### src/rtl/crossing_sequencer_pkg.sv
// Shared state encodings, default timing and helpers for the level-crossing sequencer.
package crossing_pkg;

  typedef enum logic [2:0] {OPEN, WARN, LOWER, CLOSED, RAISE, FAULT} master_state_t;
  typedef enum logic [1:0] {T_IDLE, T_IN_WE, T_IN_EW, T_EXIT} track_state_t;

  localparam int unsigned DEF_WARN_CYCLES  = 16;
  localparam int unsigned DEF_MOVE_TIMEOUT = 32;
  localparam int unsigned DEF_CLEAR_HOLD   = 8;
  localparam int unsigned DEF_FLASH_HALF   = 4;
  localparam int unsigned DEF_OCC_TIMEOUT  = 1024;

  function automatic int unsigned max3(input int unsigned a, input int unsigned b,
                                       input int unsigned c);
    int unsigned m;
    m = (a > b) ? a : b;
    return (m > c) ? m : c;
  endfunction

endpackage

### src/rtl/crossing_sequencer_if.sv
// Trackside sensors, limit switches and gate/lamp commands for one crossing.
interface crossing_sequencer_if;
  logic enable;
  logic rail_A, rail_B, rail_C, rail_D;
  logic gate_down_ack, gate_up_ack;
  logic gate, gate_dn, gate_up, red_light, bell, fault;

  modport master (
    input  enable, rail_A, rail_B, rail_C, rail_D, gate_down_ack, gate_up_ack,
    output gate, gate_dn, gate_up, red_light, bell, fault
  );

  modport slave (
    output enable, rail_A, rail_B, rail_C, rail_D, gate_down_ack, gate_up_ack,
    input  gate, gate_dn, gate_up, red_light, bell, fault
  );
endinterface

### src/rtl/crossing_sequencer_track_tracker.sv
// One track: sensor synchronisers, edge detect, direction tracking and occupancy timeout.
module track_tracker
  import crossing_pkg::*;
#(
  parameter int unsigned OCC_TIMEOUT = DEF_OCC_TIMEOUT
) (
  input  logic clk,
  input  logic reset,
  input  logic west,
  input  logic east,
  output logic occupied,
  output logic track_fault
);

  localparam int unsigned OCC_W = $clog2(OCC_TIMEOUT + 1);

  logic [1:0] west_sync, east_sync;
  logic west_prev, east_prev;
  logic west_rise, west_fall, east_rise, east_fall;
  logic exit_east, exit_east_next;
  track_state_t state, state_next;
  logic [OCC_W-1:0] occ_cnt;

  // Synchronise both sensors and register their edge pulses.
  always_ff @(posedge clk or negedge reset) begin
    if (!reset) begin
      west_sync <= '0;
      east_sync <= '0;
      west_prev <= 1'b0;
      east_prev <= 1'b0;
      west_rise <= 1'b0;
      west_fall <= 1'b0;
      east_rise <= 1'b0;
      east_fall <= 1'b0;
    end else begin
      west_sync <= {west_sync[0], west};
      east_sync <= {east_sync[0], east};
      west_prev <= west_sync[1];
      east_prev <= east_sync[1];
      west_rise <= west_sync[1] & ~west_prev;
      west_fall <= ~west_sync[1] & west_prev;
      east_rise <= east_sync[1] & ~east_prev;
      east_fall <= ~east_sync[1] & east_prev;
    end
  end

  // Tracker state and remembered exit side.
  always_ff @(posedge clk or negedge reset) begin
    if (!reset) begin
      state     <= T_IDLE;
      exit_east <= 1'b0;
    end else begin
      state     <= state_next;
      exit_east <= exit_east_next;
    end
  end

  // Next tracker state from sensor edges; the entry-side sensor is ignored once inside.
  always_comb begin
    state_next     = state;
    exit_east_next = exit_east;
    case (state)
      T_IDLE: begin
        if (west_rise) state_next = T_IN_WE;
        else if (east_rise) state_next = T_IN_EW;
      end
      T_IN_WE: begin
        if (east_rise) begin
          state_next     = T_EXIT;
          exit_east_next = 1'b1;
        end
      end
      T_IN_EW: begin
        if (west_rise) begin
          state_next     = T_EXIT;
          exit_east_next = 1'b0;
        end
      end
      T_EXIT: begin
        if (exit_east ? east_fall : west_fall) state_next = T_IDLE;
      end
      default: state_next = T_IDLE;
    endcase
  end

  // Occupancy age: zero while idle, saturates at the timeout.
  always_ff @(posedge clk or negedge reset) begin
    if (!reset) occ_cnt <= '0;
    else if (state == T_IDLE) occ_cnt <= '0;
    else if (occ_cnt != OCC_W'(OCC_TIMEOUT)) occ_cnt <= occ_cnt + 1'b1;
  end

  assign occupied    = (state != T_IDLE);
  assign track_fault = (occ_cnt == OCC_W'(OCC_TIMEOUT));

endmodule

### src/rtl/crossing_sequencer.sv
// Level-crossing sequencer: two track trackers feeding the gate master FSM.
module crossing_sequencer
  import crossing_pkg::*;
#(
  parameter int unsigned WARN_CYCLES  = DEF_WARN_CYCLES,
  parameter int unsigned MOVE_TIMEOUT = DEF_MOVE_TIMEOUT,
  parameter int unsigned CLEAR_HOLD   = DEF_CLEAR_HOLD,
  parameter int unsigned FLASH_HALF   = DEF_FLASH_HALF,
  parameter int unsigned OCC_TIMEOUT  = DEF_OCC_TIMEOUT
) (
  input logic clk,
  input logic reset,
  crossing_sequencer_if.master bus
);

  localparam int unsigned TIMER_W = $clog2(max3(WARN_CYCLES, MOVE_TIMEOUT, CLEAR_HOLD) + 1);
  localparam int unsigned FLASH_W = $clog2(FLASH_HALF + 1);

  master_state_t state, state_next;
  logic [TIMER_W-1:0] timer, timer_next;
  logic [FLASH_W-1:0] flash_cnt;
  logic flash_on;
  logic occ0, occ1, tf0, tf1;
  logic any_occ, any_fault, both_acks, expiring;

  track_tracker #(.OCC_TIMEOUT(OCC_TIMEOUT)) u_track0 (
    .clk(clk), .reset(reset), .west(bus.rail_A), .east(bus.rail_B),
    .occupied(occ0), .track_fault(tf0)
  );

  track_tracker #(.OCC_TIMEOUT(OCC_TIMEOUT)) u_track1 (
    .clk(clk), .reset(reset), .west(bus.rail_C), .east(bus.rail_D),
    .occupied(occ1), .track_fault(tf1)
  );

  assign any_occ   = occ0 | occ1;
  assign any_fault = tf0 | tf1;
  assign both_acks = bus.gate_down_ack & bus.gate_up_ack;
  // Timer holds clocks remaining; the transition is taken on the clock it would reach zero.
  assign expiring  = (timer <= TIMER_W'(1));

  // Master state and phase timer.
  always_ff @(posedge clk or negedge reset) begin
    if (!reset) begin
      state <= OPEN;
      timer <= '0;
    end else begin
      state <= state_next;
      timer <= timer_next;
    end
  end

  // Warning-lamp phase: restarts "on" whenever the crossing is open.
  always_ff @(posedge clk or negedge reset) begin
    if (!reset) begin
      flash_cnt <= '0;
      flash_on  <= 1'b1;
    end else if (state == OPEN) begin
      flash_cnt <= '0;
      flash_on  <= 1'b1;
    end else if (flash_cnt == FLASH_W'(FLASH_HALF - 1)) begin
      flash_cnt <= '0;
      flash_on  <= ~flash_on;
    end else begin
      flash_cnt <= flash_cnt + 1'b1;
    end
  end

  // Next master state; faults override everything, occupancy beats up-ack while raising.
  always_comb begin
    state_next = state;
    timer_next = timer;
    if (any_fault || (both_acks && state != OPEN)) begin
      state_next = FAULT;
      timer_next = '0;
    end else begin
      case (state)
        OPEN: begin
          if (bus.enable && any_occ) begin
            state_next = WARN;
            timer_next = TIMER_W'(WARN_CYCLES);
          end
        end
        WARN: begin
          if (expiring) begin
            state_next = LOWER;
            timer_next = TIMER_W'(MOVE_TIMEOUT);
          end else timer_next = timer - 1'b1;
        end
        LOWER: begin
          if (bus.gate_down_ack) begin
            state_next = CLOSED;
            timer_next = TIMER_W'(CLEAR_HOLD);
          end else if (expiring) begin
            state_next = FAULT;
            timer_next = '0;
          end else timer_next = timer - 1'b1;
        end
        CLOSED: begin
          if (any_occ) timer_next = TIMER_W'(CLEAR_HOLD);
          else if (expiring) begin
            state_next = RAISE;
            timer_next = TIMER_W'(MOVE_TIMEOUT);
          end else timer_next = timer - 1'b1;
        end
        RAISE: begin
          if (any_occ) begin
            state_next = LOWER;
            timer_next = TIMER_W'(MOVE_TIMEOUT);
          end else if (bus.gate_up_ack) begin
            state_next = OPEN;
            timer_next = '0;
          end else if (expiring) begin
            state_next = FAULT;
            timer_next = '0;
          end else timer_next = timer - 1'b1;
        end
        FAULT: ;
        default: state_next = FAULT;
      endcase
    end
  end

  // Gate, lamp and bell outputs decoded from the master state.
  always_comb begin
    bus.gate      = 1'b0;
    bus.gate_dn   = 1'b0;
    bus.gate_up   = 1'b0;
    bus.red_light = 1'b0;
    bus.bell      = 1'b0;
    bus.fault     = 1'b0;
    case (state)
      WARN: begin
        bus.red_light = flash_on;
        bus.bell      = 1'b1;
      end
      LOWER: begin
        bus.gate      = 1'b1;
        bus.gate_dn   = 1'b1;
        bus.red_light = flash_on;
        bus.bell      = 1'b1;
      end
      CLOSED: begin
        bus.gate      = 1'b1;
        bus.red_light = flash_on;
      end
      RAISE: begin
        bus.gate      = 1'b1;
        bus.gate_up   = 1'b1;
        bus.red_light = flash_on;
      end
      FAULT: begin
        bus.gate      = 1'b1;
        bus.gate_dn   = 1'b1;
        bus.red_light = 1'b1;
        bus.bell      = 1'b1;
        bus.fault     = 1'b1;
      end
      default: ;
    endcase
  end

endmodule

### src/flat_wrapper.sv
// flat-port wrapper written by rule: the top's interface ports become plain ports
module crossing_sequencer_flat import crossing_pkg::*;
#(
  parameter int unsigned WARN_CYCLES  = DEF_WARN_CYCLES,
  parameter int unsigned MOVE_TIMEOUT = DEF_MOVE_TIMEOUT,
  parameter int unsigned CLEAR_HOLD   = DEF_CLEAR_HOLD,
  parameter int unsigned FLASH_HALF   = DEF_FLASH_HALF,
  parameter int unsigned OCC_TIMEOUT  = DEF_OCC_TIMEOUT
)
  (clk, reset, bus_enable, bus_rail_A, bus_rail_B, bus_rail_C, bus_rail_D, bus_gate_down_ack, bus_gate_up_ack, bus_gate, bus_gate_dn, bus_gate_up, bus_red_light, bus_bell, bus_fault);
  crossing_sequencer_if bus_i ();
  input logic clk;
  input logic reset;
  input wire logic [$bits(bus_i.enable)-1:0] bus_enable;
  input wire logic [$bits(bus_i.rail_A)-1:0] bus_rail_A;
  input wire logic [$bits(bus_i.rail_B)-1:0] bus_rail_B;
  input wire logic [$bits(bus_i.rail_C)-1:0] bus_rail_C;
  input wire logic [$bits(bus_i.rail_D)-1:0] bus_rail_D;
  input wire logic [$bits(bus_i.gate_down_ack)-1:0] bus_gate_down_ack;
  input wire logic [$bits(bus_i.gate_up_ack)-1:0] bus_gate_up_ack;
  output wire logic [$bits(bus_i.gate)-1:0] bus_gate;
  output wire logic [$bits(bus_i.gate_dn)-1:0] bus_gate_dn;
  output wire logic [$bits(bus_i.gate_up)-1:0] bus_gate_up;
  output wire logic [$bits(bus_i.red_light)-1:0] bus_red_light;
  output wire logic [$bits(bus_i.bell)-1:0] bus_bell;
  output wire logic [$bits(bus_i.fault)-1:0] bus_fault;
  assign bus_i.enable = bus_enable;
  assign bus_i.rail_A = bus_rail_A;
  assign bus_i.rail_B = bus_rail_B;
  assign bus_i.rail_C = bus_rail_C;
  assign bus_i.rail_D = bus_rail_D;
  assign bus_i.gate_down_ack = bus_gate_down_ack;
  assign bus_i.gate_up_ack = bus_gate_up_ack;
  assign bus_gate = bus_i.gate;
  assign bus_gate_dn = bus_i.gate_dn;
  assign bus_gate_up = bus_i.gate_up;
  assign bus_red_light = bus_i.red_light;
  assign bus_bell = bus_i.bell;
  assign bus_fault = bus_i.fault;
  crossing_sequencer #(.WARN_CYCLES(WARN_CYCLES), .MOVE_TIMEOUT(MOVE_TIMEOUT), .CLEAR_HOLD(CLEAR_HOLD), .FLASH_HALF(FLASH_HALF), .OCC_TIMEOUT(OCC_TIMEOUT)) u_core (.clk(clk), .reset(reset), .bus(bus_i));
endmodule
### config.mk
export PLATFORM = asap7
export DESIGN_NAME = crossing_sequencer_flat
export DESIGN_NICKNAME = d
export VERILOG_FILES = /design/src/rtl/crossing_sequencer_pkg.sv /design/src/rtl/crossing_sequencer_if.sv /design/src/rtl/crossing_sequencer_track_tracker.sv /design/src/rtl/crossing_sequencer.sv /design/src/flat_wrapper.sv
export SDC_FILE = /design/constraint.sdc
export NUM_CORES = 1
export LEC_CHECK = 0
export BUFFER_PORTS_ARGS = -buffer_cell BUFx2_ASAP7_75t_R
export CORE_ASPECT_RATIO = 1.4
export CORE_MARGIN = 2
export CORE_UTILIZATION = 40
export CORNER = BC
export CTS_BUF_LIST = BUFx4_ASAP7_75t_R
export CTS_CLUSTER_SIZE = 40
export DETAILED_ROUTE_END_ITERATION = 10
export PLACE_DENSITY = 0.65
export SETUP_SLACK_MARGIN = 20.0
export SYNTH_ARGS = -nofsm -noshare
export SYNTH_HDL_FRONTEND = slang
export SYNTH_SLANG_ARGS = --single-unit
### constraint.sdc
# times in ps, capacitances in fF
create_clock -name clk -period 280 [get_ports clk]
set_input_delay 42 -clock clk [delete_from_list [all_inputs] [get_ports clk]]
set_output_delay 42 -clock clk [all_outputs]
set_load 10 [all_outputs]
# ---- After elaboration in Yosys (flattened, before gate mapping)
# Cells that the tools add are included.
# Widths: inputs -> output; s select.
dict set report op_classes {
  n_addsub 4
  n_mul 0
  div_mod_pow 0
  order_cmp 1
  n_eq_ne 29
  shifts 0
  muxes 53
  bitwise 20
  n_reduce_logical 25
}
# cell n
set op_table {}
lappend op_table {{$mux 6} 8}
lappend op_table {{$mux 11} 4}
lappend op_table {{$mux 3} 11}
lappend op_table {{$pmux 6 s5} 1}
lappend op_table {{$add 11x1->11 const B} 2}
lappend op_table {{$eq 11x11->1 const B} 2}
lappend op_table {{$ne 11x11->1 const B} 2}
lappend op_table {{$mux 2} 10}
lappend op_table {{$pmux 3 s6} 1}
lappend op_table {{$pmux 2 s4} 2}
lappend op_table {{$reduce_bool 2->1} 7}
lappend op_table {{$mux 1} 13}
lappend op_table {{$ne 2x2->1 const B} 6}
lappend op_table {{$ne 3x3->1 const B} 4}
lappend op_table {{$and 1x1->1} 9}
lappend op_table {{$eq 3x2->1 const B} 3}
lappend op_table {{$not 1->1} 9}
lappend op_table {{$eq 2x2->1 const B} 4}
lappend op_table {{$reduce_and 4->1} 2}
lappend op_table {{$reduce_or 4->1} 2}
lappend op_table {{$eq 3x3->1 const B} 2}
lappend op_table {{$le 6x1->1 const B} 1}
lappend op_table {{$ne 3x1->1 const B} 2}
lappend op_table {{$pmux 1 s2} 3}
lappend op_table {{other kinds (17)} 22}
dict set report word_totals {
  ff_bits 61
  latchBits 0
  mem_bits_rw 0
  rom_bits 0
  wordCells 158
  n_memories 0
}

# ---- Longest topological paths before layout
# Gate-level depths: netlist of the first run.
dict set report depth {
  word_depth 6
  ltp_mapped 6
  mapped_depth_nobuf 5
}

# ---- Hierarchy
# From an unflattened synthesis of the first run, not the netlist that was laid out.
dict set report unflattened {
  cells_unflattened 294
  hier_area_um2 46.583
}
# module instances cells_per_inst area_per_inst_um2 seq_area_each_um2
set by_module_without_submodules {}
lappend by_module_without_submodules {track_tracker 2 90 15.834 9.098}
lappend by_module_without_submodules {crossing_sequencer 1 114 14.915 4.928}

# ---- Worst setup path after synthesis of the first run
# No wires, ideal clock.
dict set report synth_timing {
  path_type {reg2out}
  start {register u_core.state[0]}
  end {output bus_gate_dn}
  arrival_ps 191.1
  t_required_ps 238.0
  setup_slack_ps 46.9
  path_stages_with_launch 5
  n_path_buf 1
  path_cell_list {DFFASRHQNx1 BUFx2 INVx1 AND3x1 OR2x2}
}
dict set report synth_between {
  elab_chain_len 3
  elab_cells_between_ends 4
  cone_classes {eq/ne (2); mux (1); reduce/logical (1)}
}
# element line
set synth_lines {}
lappend synth_lines {{from (decl)} crossing_sequencer.sv:19} ;# master_state_t state, state_next;
lappend synth_lines {{from (signal assigned)} crossing_sequencer.sv:48} ;# state <= state_next;
lappend synth_lines {{$eq 3x3->1 / $eq 3x2->1 (equally long branches)} crossing_sequencer.sv:132} ;# case (state)
lappend synth_lines {{$reduce_or 2->1 (no source line) (*)} --}
lappend synth_lines {{$mux 1 (*)} crossing_sequencer.sv:132}
lappend synth_lines {{to (decl)} flat_wrapper.sv:22} ;# output wire logic [$bits(bus_i.gate_dn)-1:0] bus_gate_dn;
# Mark *: on every way between the ends. The rest lies on a longest branch, timed or not.

# ---- Worst setup path in the final report of the first run
# Same ends and word-level chain as after synthesis.

==> summary.txt, run 1 <==
Status
  – Outcome: finished, final reports clean

Power
  – Max rail drop VDD: 4.126 mV
  – Net switching power of the design: 0.0004374 W
  – Sum of internal, switching and leakage power: 0.001093 W
  – Clk network pwr share: 19.8%
  – Part of the total power dissipated in sequential elements: 42.5%
  – Leakage: 25.00 nW
  – Cell-internal power: 0.0006555 W
  – Share of total power consumed by net switching: 40.02%
  – Power density over the cells: 20850 nW/um^2
  – Combinational cell fraction of total power: 37.7%

Floorplanning
  – Starting Density: 41.33%
  – Area of the core: 107.6 sq um
  – Die Outline Area: 212.7 sq um
  – Floorplan row count: 45
  – Vertical die dimension: 16.48 um
  – I/O pin total: 15
  – Overall die width: 12.91 um

Worst setup path
  – Worst Setup Start Kind: flop
  – Worst Path Arrival: 208 ps
  – Critical path start-end classification: reg2out
  – Critical path required time: 238 ps
  – Largest fanout on the critical path: 11
  – Worst Setup End Kind: output port

Yosys
  – Xor/xnor share of the synthesized area: 2.951%
  – Synth Area per Inst: 0.1555 sq um
  – Total number of yosys warnings: 1
  – Library cells used by synthesis: 36
  – Yosys top cell by area: DFFASRHQNx1_ASAP7_75t_R
  – FFs w/ async S/R, synth: 100.0%
  – List of most frequent post-synthesis cells: DFFASRHQNx1_ASAP7_75t_R (61), INVx1_ASAP7_75t_R (29), NAND2x1_ASAP7_75t_R (25)
  – Number of register bits inferred by synthesis: 61
  – Main combinational cell family by area after synthesis: simple AND/OR/NAND/NOR gates
  – Arithmetic-cell share of the synthesized area counting full adders, half adders and majority gates: 0%
  – Top cells by area, synth: DFFASRHQNx1_ASAP7_75t_R (52%), NAND2x1_ASAP7_75t_R (4.9%), AND3x1_ASAP7_75t_R (4.7%)
  – Post-synthesis instance total: 286
  – Most instantiated flip-flop cell in the synthesis netlist: DFFASRHQNx1_ASAP7_75t_R
  – Post-synthesis compound-gate area fraction: 14.52%
  – Post-synth top area share: 52.00%
  – Fraction of the yosys area taken by sequential cells: 52.00%
  – Most common cell in the synthesized netlist: DFFASRHQNx1_ASAP7_75t_R
  – Synthesized area: 44.47 sq um
  – Simple logic cell fraction of the synthesized area: 25.90%

Global route
  – Vias in the first global route: 2598
  – Pin count of the biggest net entering global routing: 44
  – Grt ovf: 0
  – First-pass GRT wire length: 1.177 mm
  – Total track usage: 4.268%

Layout
  – Share of cells above drive strength 1: 23.81%
  – Number of diodes added for antenna fixing: 0
  – Final core utilization: 48.71%
  – # nets final: 382
  – Relative area change from synthesis to final layout: 17.87%

Route
  – Routed len/inst: 1.524 um
  – Drt first-iter violations: 91
  – Drt drc: 0
  – Via total after detailed routing: 2812
  – Routed wire length on M4: 48 um
  – Drt pass-1 iters: 3
  – Detail-routed via count per cell: 6.009
  – Routed M2 length: 270 um
  – Total detailed-routing wirelength: 713 um
  – Count of antenna-violating nets left after detailed routing: 0
  – Routed wire length on M3: 376 um

Timing
  – Skew final: 3.357 ps
  – Post-route worst setup slack: 29.75 ps
  – Number of endpoints failing setup at the final stage: 0
  – Slew at the pin with the worst max-slew slack: 113.4 ps
  – Share of the clock period used by the worst path after layout: 89.37%
  – Count of endpoints failing hold in the final timing report: 0
  – Highest clock rate: 3996 MHz
  – Final min period: 250.2 ps
  – Final Hold Slack: 1.973 ps
  – Accumulated negative setup slack: 0 ps
  – Worst rel slew slack: 64.56%
  – Number of max-slew violations in the final report: 0
  – Unrepaired setup endpoints after global routing: false

Placed design
  – Gp weighted congestion: 0.5822
  – Port Buffers: 14
  – Dpl hpwl: 524 um
  – Placement Setup Slack: 65.40 ps

Clocking
  – Number of levels in the clock H-tree: 3
  – Clock latency on the worst-skew pair: 47 ps
  – Clock tree root buffer cell: BUFx4_ASAP7_75t_R
  – Clk slew on worst S/H paths: 16 ps
  – TritonCTS clock tree: built
  – Clock sinks: 61
  – Number of buffers created by CTS: 9
  – Buffers from clock root to sink, at most: 2

Flow run
  – Count of max-cap constraint violations: 0

Hold path
  – Class of the tightest hold or removal check: in2async
-- placed cells by master, fill, tap and decap left out, types with 2 or more instances in the layout --
cell type / instances
AND2x2_ASAP7_75t_R: 16
AND3x1_ASAP7_75t_R: 24
AND4x1_ASAP7_75t_R: 6
AND5x1_ASAP7_75t_R: 3
AO21x1_ASAP7_75t_R: 11
AO221x1_ASAP7_75t_R: 2
AOI21x1_ASAP7_75t_R: 8
BUFx2_ASAP7_75t_R: 18
BUFx3_ASAP7_75t_R: 8
BUFx4_ASAP7_75t_R: 9
DFFASRHQNx1_ASAP7_75t_R: 61
INVx1_ASAP7_75t_R: 29
INVx2_ASAP7_75t_R: 3
INVx3_ASAP7_75t_R: 2
NAND2x1_ASAP7_75t_R: 25
NAND3x1_ASAP7_75t_R: 2
NOR2x1_ASAP7_75t_R: 14
OA211x2_ASAP7_75t_R: 6
OA21x2_ASAP7_75t_R: 7
OAI21x1_ASAP7_75t_R: 11
OAI22x1_ASAP7_75t_R: 4
OR2x2_ASAP7_75t_R: 7
OR3x1_ASAP7_75t_R: 12
OR4x1_ASAP7_75t_R: 7
OR5x1_ASAP7_75t_R: 2
TIEHIx1_ASAP7_75t_R: 61
XNOR2x1_ASAP7_75t_R: 2
XNOR2x2_ASAP7_75t_R: 2
XOR2x2_ASAP7_75t_R: 4
-- registers in the layout (all words and copies together), names as in the netlist, 2 cells and up --
| register | flops |
|---|---|
| u_core.timer | 6 |
| u_core.u_track1.state | 2 |
| u_core.flash_cnt | 3 |
| u_core.u_track0.occ_cnt | 11 |
| u_core.u_track0.east_sync | 2 |
| u_core.u_track1.west_sync | 2 |
| u_core.u_track0.state | 2 |
| u_core.u_track1.east_sync | 2 |
| u_core.u_track1.occ_cnt | 11 |
| u_core.u_track0.west_sync | 2 |
| u_core.state | 3 |
-- critical path, stage by stage, from the launching register on --
cell                     delay [ps]
DFFASRHQNx1_ASAP7_75t_R          57
BUFx3_ASAP7_75t_R                26
AND3x1_ASAP7_75t_R               31
OR2x2_ASAP7_75t_R                18
BUFx2_ASAP7_75t_R                25
-- power groups by stage --
stage          Combinational, W  Clock (W)  Sequential (W)
3_3_place_gp           0.000405          0        0.000472
6_report               0.000412   0.000216        0.000465
5_1_grt                0.000432   0.000233        0.000473
4_1_cts                0.000409   0.000221        0.000467
3_5_place_dp           0.000406          0        0.000474
2_1_floorplan          0.000385          0        0.000447
-- path summary, 6_finish.rpt --
kind,startpoint,to,slack [ps],cells after the start
setup / recovery,u_core.state[0]$_DFFE_PN0P_,bus_gate_dn,30,4
hold / removal,reset,u_core.timer[2]$_DFFE_PN0P_,2,1
setup reg to reg,u_core.u_track0.occ_cnt[0]$_DFFE_PN0P_,u_core.u_track0.occ_cnt[10]$_DFFE_PN0P_,64,5
hold reg to reg,u_core.u_track0.east_sync[0]$_DFF_PN0_,u_core.u_track0.east_sync[1]$_DFF_PN0_,30,1
max in group asynchronous,reset,u_core.state[1]$_DFFE_PN0P_,200,2
min in group clk,bus_rail_D,u_core.u_track1.east_sync[0]$_DFF_PN0_,5,2
-- cell type report --
type                       instances  area [sq um]
multi-input combinational        185         19.29
tap                               90         2.624
clock buffer                       9        0.9185
inverter                          29         1.268
tie                               61         2.668
timing repair buffer              26         2.012
clock inverter                     7        0.5103
sequential                        61         23.12
fill                             576         55.19
-- logic make-up (layout without fill, tap and decap cells) --
logic type             after synthesis  after routing
AO/OA/AOI/OAI                       55             55
buffers and inverters               39             71
flip-flops                          61             61
XOR/XNOR                             8              8
other                                1             61
AND/OR/NAND/NOR                    122            122
-- routing by layer --
metal	vias to the layer above	track usage, %	part of all wire [%]
M5	0	1.626	2.5
M2	1621	8.403	38
M4	15	1.841	6.7
M1	1092	-	-
M6	0	0	0
M3	84	8.911	53
M7	-	0	0
-- repair_timing --
item,CTS,global route
gates resized for setup,0,0
hold buffers,4,0
setup endpoints to repair,0,3
setup buffers,0,4
hold endpoints to repair,4,0
-- through the flow --
step	cells	area, sq um
after CTS	464	52.07
after global routing	468	52.42
after global placement	444	50.34
after detailed placement	444	50.34
after floorplan	346	47.09
final	468	52.42
Power figures use the tool's default switching activity.
==> run 2: changes to the inputs <==
- BUFFER_PORTS_ARGS: -buffer_cell BUFx2_ASAP7_75t_R -> -buffer_cell BUFx3_ASAP7_75t_R
==> summary.txt, run 2 (synthesis results as in run 1) <==
Status
  – Outcome: finished, final reports clean

Timing
  – Worst rel slew slack: 50.90% (-14 points)
  – Final min period: 240.2 ps (-10.05 ps)
  – Number of endpoints failing setup at the final stage: 0 (unchanged)
  – Unrepaired setup endpoints after global routing: false
  – Skew final: 2.707 ps (-0.6494 ps)
  – Number of max-slew violations in the final report: 0 (unchanged)
  – Accumulated negative setup slack: 0 ps (unchanged)
  – Highest clock rate: 4163 MHz (+4.2%)
  – Slew at the pin with the worst max-slew slack: 157.1 ps (+43.71 ps)
  – Share of the clock period used by the worst path after layout: 85.79% (-3.6 points)
  – Count of endpoints failing hold in the final timing report: 0 (unchanged)

Route
  – Total detailed-routing wirelength: 712 um (-0.14%)
  – Drt first-iter violations: 104 (+14%)
  – Routed M2 length: 277 um (+2.6%)
  – Routed wire length on M3: 364 um (-3.2%)
  – Via total after detailed routing: 2823 (+0.39%)
  – Drt pass-1 iters: 3 (unchanged)
  – Routed len/inst: 1.525 um (about the same)
  – Detail-routed via count per cell: 6.045 (+0.61%)
  – Routed wire length on M4: 47 um (-2.1%)
  – Count of antenna-violating nets left after detailed routing: 0 (unchanged)
  – Drt drc: 0 (unchanged)

Clocking
  – Number of levels in the clock H-tree: 3 (unchanged)
  – Clk slew on worst S/H paths: 17 ps (+2 ps)
  – Number of gates resized after cts: 0 (unchanged)
  – TritonCTS clock tree: built
  – Clock sinks: 61 (unchanged)
  – Clock latency on the worst-skew pair: 47 ps (about the same)
  – Number of buffers created by CTS: 9 (unchanged)
  – Buffers from clock root to sink, at most: 2 (unchanged)
  – Clock tree root buffer cell: BUFx4_ASAP7_75t_R

Worst setup path
  – End point of the critical path: bus_gate_dn
  – Worst reg2reg setup slack: 63 ps (-2 ps)
  – Critical path required time: 238 ps (about the same)
  – Largest fanout on the critical path: 17 (+6)
  – Worst Setup End Kind: output port
  – Worst Path Arrival: 198 ps (-10 ps)
  – Worst Setup Start Kind: flop
  – Cells on worst reg2reg path: 5 (unchanged)
  – Worst flop-to-flop path startpoint: u_core.u_track0.occ_cnt[0]$_DFFE_PN0P_
  – Critical path start-end classification: reg2out
  – End of the worst register-to-register path: u_core.u_track0.occ_cnt[10]$_DFFE_PN0P_
  – Critical path launch point: u_core.state[2]$_DFFE_PN0P_

Power
  – Combinational cell fraction of total power: 37.6% (about the same)
  – Clk network pwr share: 20.6% (+0.8 points)
  – Max rail drop VDD: 3.764 mV (-8.8%)
  – Share of total power consumed by net switching: 40.19% (+0.17 points)
  – Part of the total power dissipated in sequential elements: 41.8% (-0.7 points)
  – Cell-internal power: 0.0006636 W (+1.2%)
  – Net switching power of the design: 0.0004460 W (+2.0%)
  – Power density over the cells: 21090 nW/um^2 (+1.1%)
  – Sum of internal, switching and leakage power: 0.001110 W (+1.5%)
  – Leakage: 25.39 nW (+1.5%)

Placed design
  – Placed instance count: 442 (-0.45%)
  – Dpl hpwl: 510.9 um (-2.5%)
  – Port Buffers: 14 (unchanged)
  – Placed instance area: 50.37 sq um (about the same)
  – Gp weighted congestion: 0.5700 (-2.1%)

Hold path
  – Hold-critical path depth: 2
  – Class of the tightest hold or removal check: in2reg

Floorplanning
  – Overall die width: 12.91 um (unchanged)
  – Area of the core: 107.6 sq um (unchanged)
  – Floorplan row count: 45 (unchanged)
  – I/O pin total: 15 (unchanged)
  – Starting Density: 41.33% (unchanged)
  – Die Outline Area: 212.7 sq um (unchanged)
  – Vertical die dimension: 16.48 um (unchanged)

Layout
  – Filler cells: 566 (-1.7%)
  – Number of diodes added for antenna fixing: 0 (unchanged)
  – Final core utilization: 48.90% (+0.19 points)
  – Most frequent cells in the layout: DFFASRHQNx1_ASAP7_75t_R (61), TIEHIx1_ASAP7_75t_R (61), INVx1_ASAP7_75t_R (29), NAND2x1_ASAP7_75t_R (25), AND3x1_ASAP7_75t_R (24)
  – Relative area change from synthesis to final layout: 18.33%
  – Layout Cell Area excl Fill: 52.62 sq um (+0.39%)
  – Final std cells w/o fill: 467 (-0.21%)
  – Share of cells above drive strength 1: 23.61% (-0.20 points)
  – # nets final: 381 (-0.26%)
  – Largest registers: u_core.u_track0.occ_cnt (11), u_core.u_track1.occ_cnt (11), u_core.timer (6)

Global route
  – First-pass GRT wire length: 1.224 mm (+4.0%)
  – Vias in the first global route: 2655 (+2.2%)
  – Grt ovf: 0 (unchanged)
  – Total track usage: 4.414% (+0.15 points)
  – Pin count of the biggest net entering global routing: 62 (+41%)

Flow run
  – Count of max-cap constraint violations: 0 (unchanged)
-- run 2: cell types whose count changed in the layout (fill, tap and decap cells not counted), sizes merged --
| cell | delta |
|---|---|
| BUF | -1 |
-- run 2: critical path, stage by stage (launching register included) --
cell                     delay, ps
DFFASRHQNx1_ASAP7_75t_R         49
BUFx3_ASAP7_75t_R               28
AND3x1_ASAP7_75t_R              30
OR2x2_ASAP7_75t_R               18
BUFx3_ASAP7_75t_R               20
-- run 2: metal layers --
layer  share of wire [%]  global-route usage, %  up-vias
M6                     0                      0        0
M5                   3.1                  2.238        0
M7                     0                      0        -
M3                    51                  8.655      102
M4                   6.6                  1.484       17
M1                     -                      -     1091
M2                    39                  9.249     1613
-- run 2: per-stage QoR --
| step | worst slack, ps | hold slack, ps |
|---|---|---|
| floorplan | 46.94 | 16.21 |
| global route | 34.12 | 0.03494 |
| global placement | 61.11 | 31.29 |
| finish | 39.80 | 3.699 |
| CTS | 39.00 | 1.637 |
| detailed placement | 58.28 | 31.74 |
-- run 2: how the worst min path moves through the flow --
stage / slack, ps / end / start
3_5_place_dp: 32 / u_core.u_track1.west_sync[1]$_DFF_PN0_ / u_core.u_track1.west_sync[0]$_DFF_PN0_
6_report: 4 / u_core.u_track0.east_sync[0]$_DFF_PN0_ / bus_rail_B
4_1_cts: 2 / u_core.u_track1.west_sync[0]$_DFF_PN0_ / bus_rail_C
5_1_grt: 0.03 / u_core.u_track1.east_sync[0]$_DFF_PN0_ / bus_rail_D
2_1_floorplan: 16 / u_core.flash_on$_DFFE_PN1P_ / reset
3_3_place_gp: 31 / u_core.u_track1.east_sync[1]$_DFF_PN0_ / u_core.u_track1.east_sync[0]$_DFF_PN0_
-- run 2: power groups by stage --
stage / clock network, W / registers [W] / logic [W]
floorplan: 0 / 0.000447 / 0.000385
global placement: 0 / 0.000475 / 0.000402
detailed placement: 0 / 0.000477 / 0.000405
CTS: 0.000235 / 0.000465 / 0.000417
global route: 0.000246 / 0.000472 / 0.000436
finish: 0.000229 / 0.000464 / 0.000417
-- run 2: cell type report --
cell class                      instances  area, sq um  area share (%)
Clock buffer                            9       0.9185           1.746
Clock inverter                          7       0.6124           1.164
Inverter                               29        1.268           2.411
Multi-Input combinational cell        185        19.29           36.66
Sequential cell                        61        23.12           43.95
Tap cell                               90        2.624           4.988
Tie cell                               61        2.668           5.071
Timing Repair Buffer                   25        2.114           4.018
-- run 2: what timing repair did --
item | CTS | global route
setup endpoints to repair | 2 | 0
hold buffers | 4 | 1
hold endpoints to repair | 4 | 1
setup buffers | 4 | 0
